--- config.mk ---
export PLATFORM = asap7
export DESIGN_NAME = class_hvec_mem
export DESIGN_NICKNAME = d
export VERILOG_FILES = /design/src/rtl/hdc_pkg.sv /design/src/rtl/class_hvec_bank.sv /design/src/rtl/class_hvec_mem.sv
export SDC_FILE = /design/constraint.sdc
export NUM_CORES = 2
export LEC_CHECK = 0
export ABC_AREA = 1
export BUFFER_PORTS_ARGS = -buffer_cell BUFx2_ASAP7_75t_R
export CORE_MARGIN = 1.5
export CORE_UTILIZATION = 30
export CORNER = BC
export DETAILED_ROUTE_END_ITERATION = 10
export MAX_ROUTING_LAYER = M5
export SETUP_SLACK_MARGIN = 5.0
export SYNTH_ARGS = -nofsm -noshare
export SYNTH_HDL_FRONTEND = slang
export SYNTH_SLANG_ARGS = --single-unit
--- constraint.sdc ---
# times in ps, capacitances in fF
create_clock -name clk -period 790 [get_ports clk]
set_clock_uncertainty 5 [all_clocks]
set_input_delay 158 -clock clk [delete_from_list [all_inputs] [get_ports clk]]
set_output_delay 158 -clock clk [all_outputs]
set_load 2 [all_outputs]
--- src/rtl/hdc_pkg.sv ---
// Shared types and width helpers for the hyperdimensional classifier datapath.
package hdc_pkg;

   typedef enum logic [1:0] {
      HVEC_READ       = 2'd0,
      HVEC_WRITE      = 2'd1,
      HVEC_XOR_UPDATE = 2'd2,
      HVEC_ILLEGAL    = 2'd3
   } hvec_op_e;

   typedef enum logic [1:0] {
      CMEM_IDLE  = 2'd0,
      CMEM_READ  = 2'd1,
      CMEM_WRITE = 2'd2
   } cmem_state_e;

   function automatic int unsigned class_w(input int unsigned n);
      return (n <= 1) ? 1 : $clog2(n);
   endfunction

   function automatic int unsigned frame_w(input int unsigned n);
      return (n <= 1) ? 1 : $clog2(n);
   endfunction

endpackage

--- src/rtl/class_hvec_bank.sv ---
// Class hypervector register array: one write port (overwrite or XOR), one registered read port.
module class_hvec_bank
   import hdc_pkg::*;
#(
   parameter int unsigned DI_PARALLEL_W_BITS = 64,
   parameter int unsigned NUM_CLASSES        = 8,
   parameter int unsigned NUM_FRAMES         = 3
) (
   input  logic                                  clk,
   input  logic                                  rst_n,
   input  logic                                  wr_en_i,
   input  logic                                  wr_xor_i,
   input  logic [class_w(NUM_CLASSES)-1:0]       wr_class_i,
   input  logic [frame_w(NUM_FRAMES)-1:0]        wr_frame_i,
   input  logic [DI_PARALLEL_W_BITS-1:0]         wr_data_i,
   input  logic [class_w(NUM_CLASSES)-1:0]       rd_class_i,
   input  logic [frame_w(NUM_FRAMES)-1:0]        rd_frame_i,
   output logic [DI_PARALLEL_W_BITS-1:0]         rd_data_o
);

   logic [DI_PARALLEL_W_BITS-1:0] mem_q [NUM_CLASSES][NUM_FRAMES];
   logic [DI_PARALLEL_W_BITS-1:0] rd_data_q;

   always_ff @(posedge clk or negedge rst_n) begin
      if (!rst_n) begin
         for (int unsigned c = 0; c < NUM_CLASSES; c++) begin
            for (int unsigned f = 0; f < NUM_FRAMES; f++) begin
               mem_q[c][f] <= '0;
            end
         end
      end else if (wr_en_i) begin
         mem_q[wr_class_i][wr_frame_i] <= wr_xor_i ? (mem_q[wr_class_i][wr_frame_i] ^ wr_data_i)
                                                   : wr_data_i;
      end
   end

   always_ff @(posedge clk or negedge rst_n) begin
      if (!rst_n) begin
         rd_data_q <= '0;
      end else begin
         rd_data_q <= mem_q[rd_class_i][rd_frame_i];
      end
   end

   assign rd_data_o = rd_data_q;

endmodule

--- src/rtl/class_hvec_mem.sv ---
// Trainable class hypervector store: command FSM, frame counter and stream handshakes around the bank.
module class_hvec_mem
   import hdc_pkg::*;
#(
   parameter int unsigned DI_PARALLEL_W_BITS = 64,
   parameter int unsigned NUM_CLASSES        = 8,
   parameter int unsigned NUM_FRAMES         = 3
) (
   input  logic                                  clk,
   input  logic                                  rst_n,
   input  logic                                  cmd_valid,
   output logic                                  cmd_ready,
   input  logic [1:0]                            cmd_op,
   input  logic [class_w(NUM_CLASSES)-1:0]       cmd_class,
   input  logic                                  in_valid,
   output logic                                  in_ready,
   input  logic [DI_PARALLEL_W_BITS-1:0]         in_data,
   output logic                                  out_valid,
   input  logic                                  out_ready,
   output logic [DI_PARALLEL_W_BITS-1:0]         out_data,
   output logic [frame_w(NUM_FRAMES)-1:0]        out_frame_index,
   output logic                                  out_last,
   output logic                                  cmd_err
);

   localparam int unsigned CLASS_W = class_w(NUM_CLASSES);
   localparam int unsigned FRAME_W = frame_w(NUM_FRAMES);
   localparam logic [FRAME_W-1:0] LAST_FRAME = FRAME_W'(NUM_FRAMES - 1);

   cmem_state_e          state_q, state_d;
   logic [CLASS_W-1:0]   class_q, class_d;
   logic [FRAME_W-1:0]   frame_q, frame_d;
   logic                 xor_q, xor_d;
   logic                 err_q, err_d;

   logic                 wr_en;
   logic [CLASS_W-1:0]   rd_class;
   logic [FRAME_W-1:0]   rd_frame;
   logic [DI_PARALLEL_W_BITS-1:0] rd_data;
   logic                 frame_last;
   logic                 cmd_illegal;
   hvec_op_e             op;

   assign op          = hvec_op_e'(cmd_op);
   assign frame_last  = (frame_q == LAST_FRAME);
   assign cmd_illegal = (op == HVEC_ILLEGAL) || (32'(cmd_class) >= NUM_CLASSES);

   always_ff @(posedge clk or negedge rst_n) begin
      if (!rst_n) begin
         state_q <= CMEM_IDLE;
         class_q <= '0;
         frame_q <= '0;
         xor_q   <= 1'b0;
         err_q   <= 1'b0;
      end else begin
         state_q <= state_d;
         class_q <= class_d;
         frame_q <= frame_d;
         xor_q   <= xor_d;
         err_q   <= err_d;
      end
   end

   // The read address runs one beat ahead so the registered bank output lines up with frame_q.
   always_comb begin
      state_d   = state_q;
      class_d   = class_q;
      frame_d   = frame_q;
      xor_d     = xor_q;
      err_d     = 1'b0;
      cmd_ready = 1'b0;
      in_ready  = 1'b0;
      out_valid = 1'b0;
      wr_en     = 1'b0;
      rd_class  = class_q;
      rd_frame  = frame_q;
      case (state_q)
         CMEM_IDLE: begin
            cmd_ready = 1'b1;
            if (cmd_valid) begin
               if (cmd_illegal) begin
                  err_d = 1'b1;
               end else begin
                  class_d = cmd_class;
                  frame_d = '0;
                  xor_d   = (op == HVEC_XOR_UPDATE);
                  if (op == HVEC_READ) begin
                     state_d  = CMEM_READ;
                     rd_class = cmd_class;
                     rd_frame = '0;
                  end else begin
                     state_d = CMEM_WRITE;
                  end
               end
            end
         end
         CMEM_READ: begin
            out_valid = 1'b1;
            if (out_ready) begin
               if (frame_last) begin
                  state_d = CMEM_IDLE;
                  frame_d = '0;
               end else begin
                  frame_d  = frame_q + 1'b1;
                  rd_frame = frame_q + 1'b1;
               end
            end
         end
         CMEM_WRITE: begin
            in_ready = 1'b1;
            if (in_valid) begin
               wr_en = 1'b1;
               if (frame_last) begin
                  state_d = CMEM_IDLE;
                  frame_d = '0;
               end else begin
                  frame_d = frame_q + 1'b1;
               end
            end
         end
         default: begin
            state_d = CMEM_IDLE;
            frame_d = '0;
         end
      endcase
   end

   class_hvec_bank #(
      .DI_PARALLEL_W_BITS (DI_PARALLEL_W_BITS),
      .NUM_CLASSES        (NUM_CLASSES),
      .NUM_FRAMES         (NUM_FRAMES)
   ) u_bank (
      .clk        (clk),
      .rst_n      (rst_n),
      .wr_en_i    (wr_en),
      .wr_xor_i   (xor_q),
      .wr_class_i (class_q),
      .wr_frame_i (frame_q),
      .wr_data_i  (in_data),
      .rd_class_i (rd_class),
      .rd_frame_i (rd_frame),
      .rd_data_o  (rd_data)
   );

   assign out_data        = out_valid ? rd_data : '0;
   assign out_frame_index = out_valid ? frame_q : '0;
   assign out_last        = out_valid && frame_last;
   assign cmd_err         = err_q;

endmodule

## Word level (Yosys, flattened, before mapping)

Cells that the tools add are included.

- $add $sub $neg: 1
- $lt $le $gt $ge: 6
- Equality and inequality tests: 9
- Multiplexer cells: 51
- Bitwise operators: 6
- Reduce and logical (&&, ||, !) cells: 7

Operators with widths:

| operator | count |
|---|---|
| $bwmux W1536 | 1 |
| $bmux W192 S3 | 2 |
| $mux W192 | 5 |
| $demux W192 S3 | 1 |
| $mux W64 | 7 |
| $bmux W64 S2 | 2 |
| $demux W64 S2 | 1 |
| $xor A64 B64 Y64 | 1 |
| $mux W2 | 17 |
| $mux W3 | 4 |
| $pmux W2 S3 | 2 |
| $eq A2 B2 Y1 const B | 4 |
| $ge A4 B4 Y1 const B | 2 |
| $mux W1 | 8 |
| $ne A2 B2 Y1 const B | 4 |
| $not A3 Y4 | 2 |
| $ge A3 B3 Y1 const B | 2 |
| $not A2 Y3 | 2 |
| $logic_not A2 Y1 | 2 |
| $lt A4 B1 Y1 const B | 1 |
| $pmux W2 S2 | 1 |
| $reduce_and A4 Y1 | 1 |
| $logic_and A1 B1 Y1 | 3 |
| $lt A3 B1 Y1 const B | 1 |
| other kinds (4) | 4 |

- Bits in registers: 1,609
- Bits of input ports: 74
- Output and inout port bits: 71
- Logic and storage cells: 110

## Logic depth before layout (Yosys ltp)

- Word-level depth: 12
- Mapped depth: 14

## Hierarchy

Synthesis repeated with hierarchy kept, for this count alone.

- Cell total of the unflattened synthesis: 12,894
- Area total of the unflattened synthesis: 1,633.004 um2

By module, submodules not included:

| module | times used | cells each | area each (um2) |
|---|---|---|---|
| class_hvec_bank | 1 | 12,727 | 1,615.318 |
| class_hvec_mem | 1 | 167 | 17.686 |

## Worst setup path before layout

No wires, ideal clock.

- Path type: input -> register
- Start: in cmd_op[0]
- End: reg u_bank.rd_data_q[12] (netlist: u_bank.rd_data_o[12])
- Setup time: 15.1 ps
- Arrival time: 341.8 ps
- Slack: 428.2 ps
- Stages on the path: 11
- Buffers on the path: 3
- Cells stage by stage: NOR2x2 -> INVx3 -> NOR3x2 -> NOR2x2 -> BUFx3 -> BUFx2 -> BUFx3 -> OAI21x1 -> AOI21x1 -> OAI21x1 -> NAND2x1

- Longest elaborated chain between the ends: 12

RTL lines:

| element | RTL line | text |
|---|---|---|
| from (decl) | class_hvec_mem.sv:13 | `input logic [1:0] cmd_op,` |
| $logic_not A2 Y1 | class_hvec_mem.sv:87 | `if (op == HVEC_READ) begin` |
| $mux W3 | class_hvec_mem.sv:87 |  |
| $mux W3 | class_hvec_mem.sv:81 | `if (cmd_illegal) begin` |
| $mux W3 | class_hvec_mem.sv:80 | `if (cmd_valid) begin` |
| $mux W3 | class_hvec_mem.sv:77 | `case (state_q)` |
| $not A3 Y4 (implied by the code) | class_hvec_bank.sv:41 | `rd_data_q <= mem_q[rd_class_i][rd_frame_i];` |
| $bmux W192 S3 | class_hvec_bank.sv:41 |  |
| $mux W192 (implied by the code) (2 in series) | class_hvec_bank.sv:41 |  |
| $bmux W64 S2 * | class_hvec_bank.sv:41 |  |
| $mux W64 (implied by the code) * (2 in series) | class_hvec_bank.sv:41 |  |
| to (signal assigned) | class_hvec_bank.sv:41 |  |
| to (decl) | class_hvec_bank.sv:22 | `logic [DI_PARALLEL_W_BITS-1:0] rd_data_q;` |

Mark *: on every way between the ends. The rest lies on a longest branch, timed or not. The select of a mux whose other input is x is not followed.
A chain may end at the register's enable or synchronous reset.

## Worst setup path after layout

- Start: reg class_q[0]
- End: reg u_bank.rd_data_q[49] (netlist: u_bank.rd_data_o[49])

- Longest elaborated chain between the ends: 11

RTL lines:

| element | RTL line | text |
|---|---|---|
| from (decl) | class_hvec_mem.sv:31 | `logic [CLASS_W-1:0] class_q, class_d;` |
| from (signal assigned) | class_hvec_mem.sv:57 | `class_q <= class_d;` |
| $mux W3 | class_hvec_mem.sv:87 |  |
| $mux W3 | class_hvec_mem.sv:81 |  |
| $mux W3 | class_hvec_mem.sv:80 |  |
| $mux W3 * | class_hvec_mem.sv:77 |  |
| $not A3 Y4 (implied by the code) * | class_hvec_bank.sv:41 |  |
| $bmux W192 S3 * | class_hvec_bank.sv:41 |  |
| $mux W192 (implied by the code) * (2 in series) | class_hvec_bank.sv:41 |  |
| $bmux W64 S2 * | class_hvec_bank.sv:41 |  |
| $mux W64 (implied by the code) * (2 in series) | class_hvec_bank.sv:41 |  |

Marked as above.

==> run summary <==
Num ports -> 145
Vias in the first global route -> 107500
CP Depth -> 10
DRC violations left -> 0
Max-cap violations -> 0
Worst Setup Path Type -> flip-flop to flip-flop
Crit end category -> flip-flop
Asr flop ratio synth -> 1.000
Flops & latches, synth -> 1609
Synth-to-Final Area Change -> 5.637%
Relative slew margins -> -0.03000
Count of cell types in the netlist -> 28
Main synth FF type -> DFFASRHQNx1
Total CTS buffers -> 98
Share of cells above drive strength 1 -> 0.06112
Gr usage total -> 0.1221
Clock power share -> 0.141
Post-CTS Setup Bufs -> 0
Syn_area_per_cell -> 0.1268 um2
CTS tree -> done
Peak VDD IR -> 7994 uV
Launching point of the worst reg2reg path -> class_q[0]
Leakage -> 860.9 nW
Slew Limit Fails -> 26
Mapped Cells -> 13540
Failing checks -> slew limit
Crit start category -> flip-flop
Number of hold buffers added after cts -> 0
Yosys warnings -> 1
Design Power -> 22.30 mW
Non-Filler Instances -> 15480
CP Capture Point -> u_bank.rd_data_o[49]
Post-synthesis cell area -> 0.001716 mm2
Worst reg-to-reg path cell count -> 10
Slowest-stage cell, CP -> DFFASRHQNx1
Dpl hpwl -> 28.30 mm
First-pass GRT wire length -> 71.11 mm
Fin crit share -> 0.7228
Design Area, Final -> 0.001813 mm2
Unrepaired setup endpoints after global routing -> false
Routed length on M2 -> 19.23 mm
Top cell type's share of synthesized area -> 0.3555
Place WS -> 234.4 ps
Chip width -> 78.63 um
Worst-Skew Late Latency -> 103 ps
CP arrival -> 657 ps
Remaining antenna violation count -> 0
Initial drt markers -> 2299
GPL Wtd Cong -> 0.6126
DRT Wirelength -> 49.71 mm
Sw frac -> 0.4963
Pint -> 11.23 mW
Area occupied by multi-input gates -> 939.7 um2
Die height -> 78.63 um
Outcome -> complete, but fails checks
Max Root-Sink Buffers -> 4
DR WL/cell -> 3.212 um
Critical path launch point -> class_q[0]
IO Port Bufs -> 144
Crit Reg-Reg Endpoint -> u_bank.rd_data_o[49]
Worst EP required -> 876 ps
Setup total negative slack -> 0 ps
CP bufs+invs -> 3
PnR worst setup slack -> 219.0 ps
Worst hold path type -> flip-flop to flip-flop
Fmax -> 1751 MHz
Power density over the cells -> 12300 mW/mm2
FF-to-FF setup slack -> 219 ps
Initial core utilization -> 0.3013
Post-DP Area -> 0.001758 mm2
Crit-path max cell delay -> 107 ps
Largest area contributor in the netlist -> DFFASRHQNx1
Top-count cell post-synth -> AOI21x1
Largest fanout on the critical path -> 125
Area contributors post-synth -> DFFASRHQNx1, AOI21x1, OAI21x1
Clock transition at the registers of the reported paths -> 14 ps
Comb power frac -> 0.616
DIE AREA -> 0.006182 mm2
Delay-heaviest family, CP -> buffers and inverters
CORE AREA -> 0.005695 mm2
Num Clock Sinks -> 1609
Largest net degree at the start of global routing -> 126
Flop pwr share -> 0.243
CP cell instances -> CKINVDCx14 -> AOI21x1 -> BUFx6f -> BUFx6f -> OAI21x1 -> AOI21x1 -> OAI21x1 -> AOI21x1 -> OAI21x1 -> NAND2x1
Register area -> 609.9 um2
Vias -> 127200
H-tree depth -> 3
DRT Pass-1 Iters -> 6
Endpoints failing hold -> 0
Diodes inserted -> 0
Clk root buf -> BUFx16f
GRT overflow -> 0
Uppermost layer routed -> M5
Fill count -> 26260
M3 routed WL -> 24.61 mm
Dpl cells -> 15300
Num rows -> 279
Nets -> 14500
Post-layout min period -> 571.0 ps
Final setup fails -> 0
Slew @ Worst Pin -> 329.6 ps
Via-to-Cell Ratio -> 8.221
Post-CTS sizing -> 0
Sequential area share after synthesis -> 0.3555
Commonest cells post-synth -> AOI21x1, NOR2x1, OAI21x1
Net switching power figure -> 11.07 mW
WL M4 -> 5.177 mm
==> tightest hold or removal path: stages, from the launching register on <==
cell and delay [ps]:
DFFASRHQNx1 38, INVx1 10, NOR2x1 9, AOI21x1 6
==> final cells by class <==
type | instances | area share
multi-input combinational | 9132 | 0.5185
tie | 1609 | 0.03883
clock inverter | 23 | 0.001601
sequential | 1609 | 0.3365
tap | 979 | 0.01575
inverter | 1561 | 0.03810
timing repair buffer | 411 | 0.02282
clock buffer | 151 | 0.02794
==> per-stage QoR <==
| step | hold slack (ps) | utilization |
|---|---|---|
| finish | 44.99 | 0.3183 |
| global route | 45.83 | 0.3183 |
| CTS | 34.29 | 0.3182 |
| detailed placement | 44.59 | 0.3088 |
| global placement | 44.57 | 0.3088 |
| floorplan | 43.16 | - |
==> power groups by stage <==
stage                     registers (mW)  clock network, mW  logic, mW
after global routing                5.49               3.25       14.3
after CTS                           5.43               3.16       13.6
final                               5.42               3.14       13.7
after detailed placement            5.49                  0       13.5
after floorplan                     5.39                  0       12.1
after global placement              5.49                  0       13.5
==> registers in the layout (all words and copies together), names as in the netlist <==
register / cells
state_q: 2
cmd_err: 1
xor_q: 1
class_q: 3
u_bank.rd_data_o: 64
u_bank.mem_q: 1536
frame_q: 2
==> metal layers <==
metal,up-vias,GRT usage
M2,74880,0.2357
M1,43640,-
M3,8299,0.1951
M5,0,0.008437
M4,396,0.01581
M6,0,-
M7,-,-
==> kinds of logic (layout without fill, tap and decap cells) <==
kind of cell,Yosys count,after routing,synth area share
xor gates and xnor gates,64,64,0.005982
AOI/OAI and AO/OA,5579,5579,0.3617
buffers and inverters,2793,2146,0.09812
other,1,1609,0.00002549
DFF,1609,1609,0.3555
and+or+nand+nor,3489,3489,0.1787
==> worst min-delay path by stage <==
stage,from,to,depth (start not counted)
2_1_floorplan,u_bank.mem_q[1000],u_bank.mem_q[1000],3
3_3_place_gp,u_bank.mem_q[961],u_bank.mem_q[961],3
3_5_place_dp,u_bank.mem_q[985],u_bank.mem_q[985],3
4_1_cts,rst_n,u_bank.mem_q[1069],1
5_1_grt,rst_n,u_bank.mem_q[1069],1
6_report,u_bank.mem_q[961],u_bank.mem_q[961],3
==> layout by cell type (no fill, tap or decap) <==
master / instances
NAND3x2: 1
NAND2x2: 2
INVx5: 6
CKINVDCx8: 1
AND2x6: 22
OA211x2: 2
OAI22x1: 1
AND2x2: 2
NOR2x1: 1945
DFFASRHQNx1: 1609
CKINVDCx6p67: 1
AOI21x1: 2607
INVx8: 2
BUFx8: 23
AND2x4: 3
XOR2x2: 64
BUFx3: 146
CKINVDCx14: 1
INVx6: 1
AOI22x1: 1
NOR3x2: 4
BUFx12: 17
CKINVDCx12: 1
INVx1: 1551
AND3x1: 13
NOR2x2: 7
OA21x2: 184
INVx11: 1
OAI21x1: 1841
BUFx24: 89
AO21x1: 943
INVx4: 5
BUFx6f: 119
BUFx16f: 11
NAND2x1: 1490
TIEHIx1: 1609
INVx3: 14
BUFx2: 157
(Power assumes the default switching activity.)
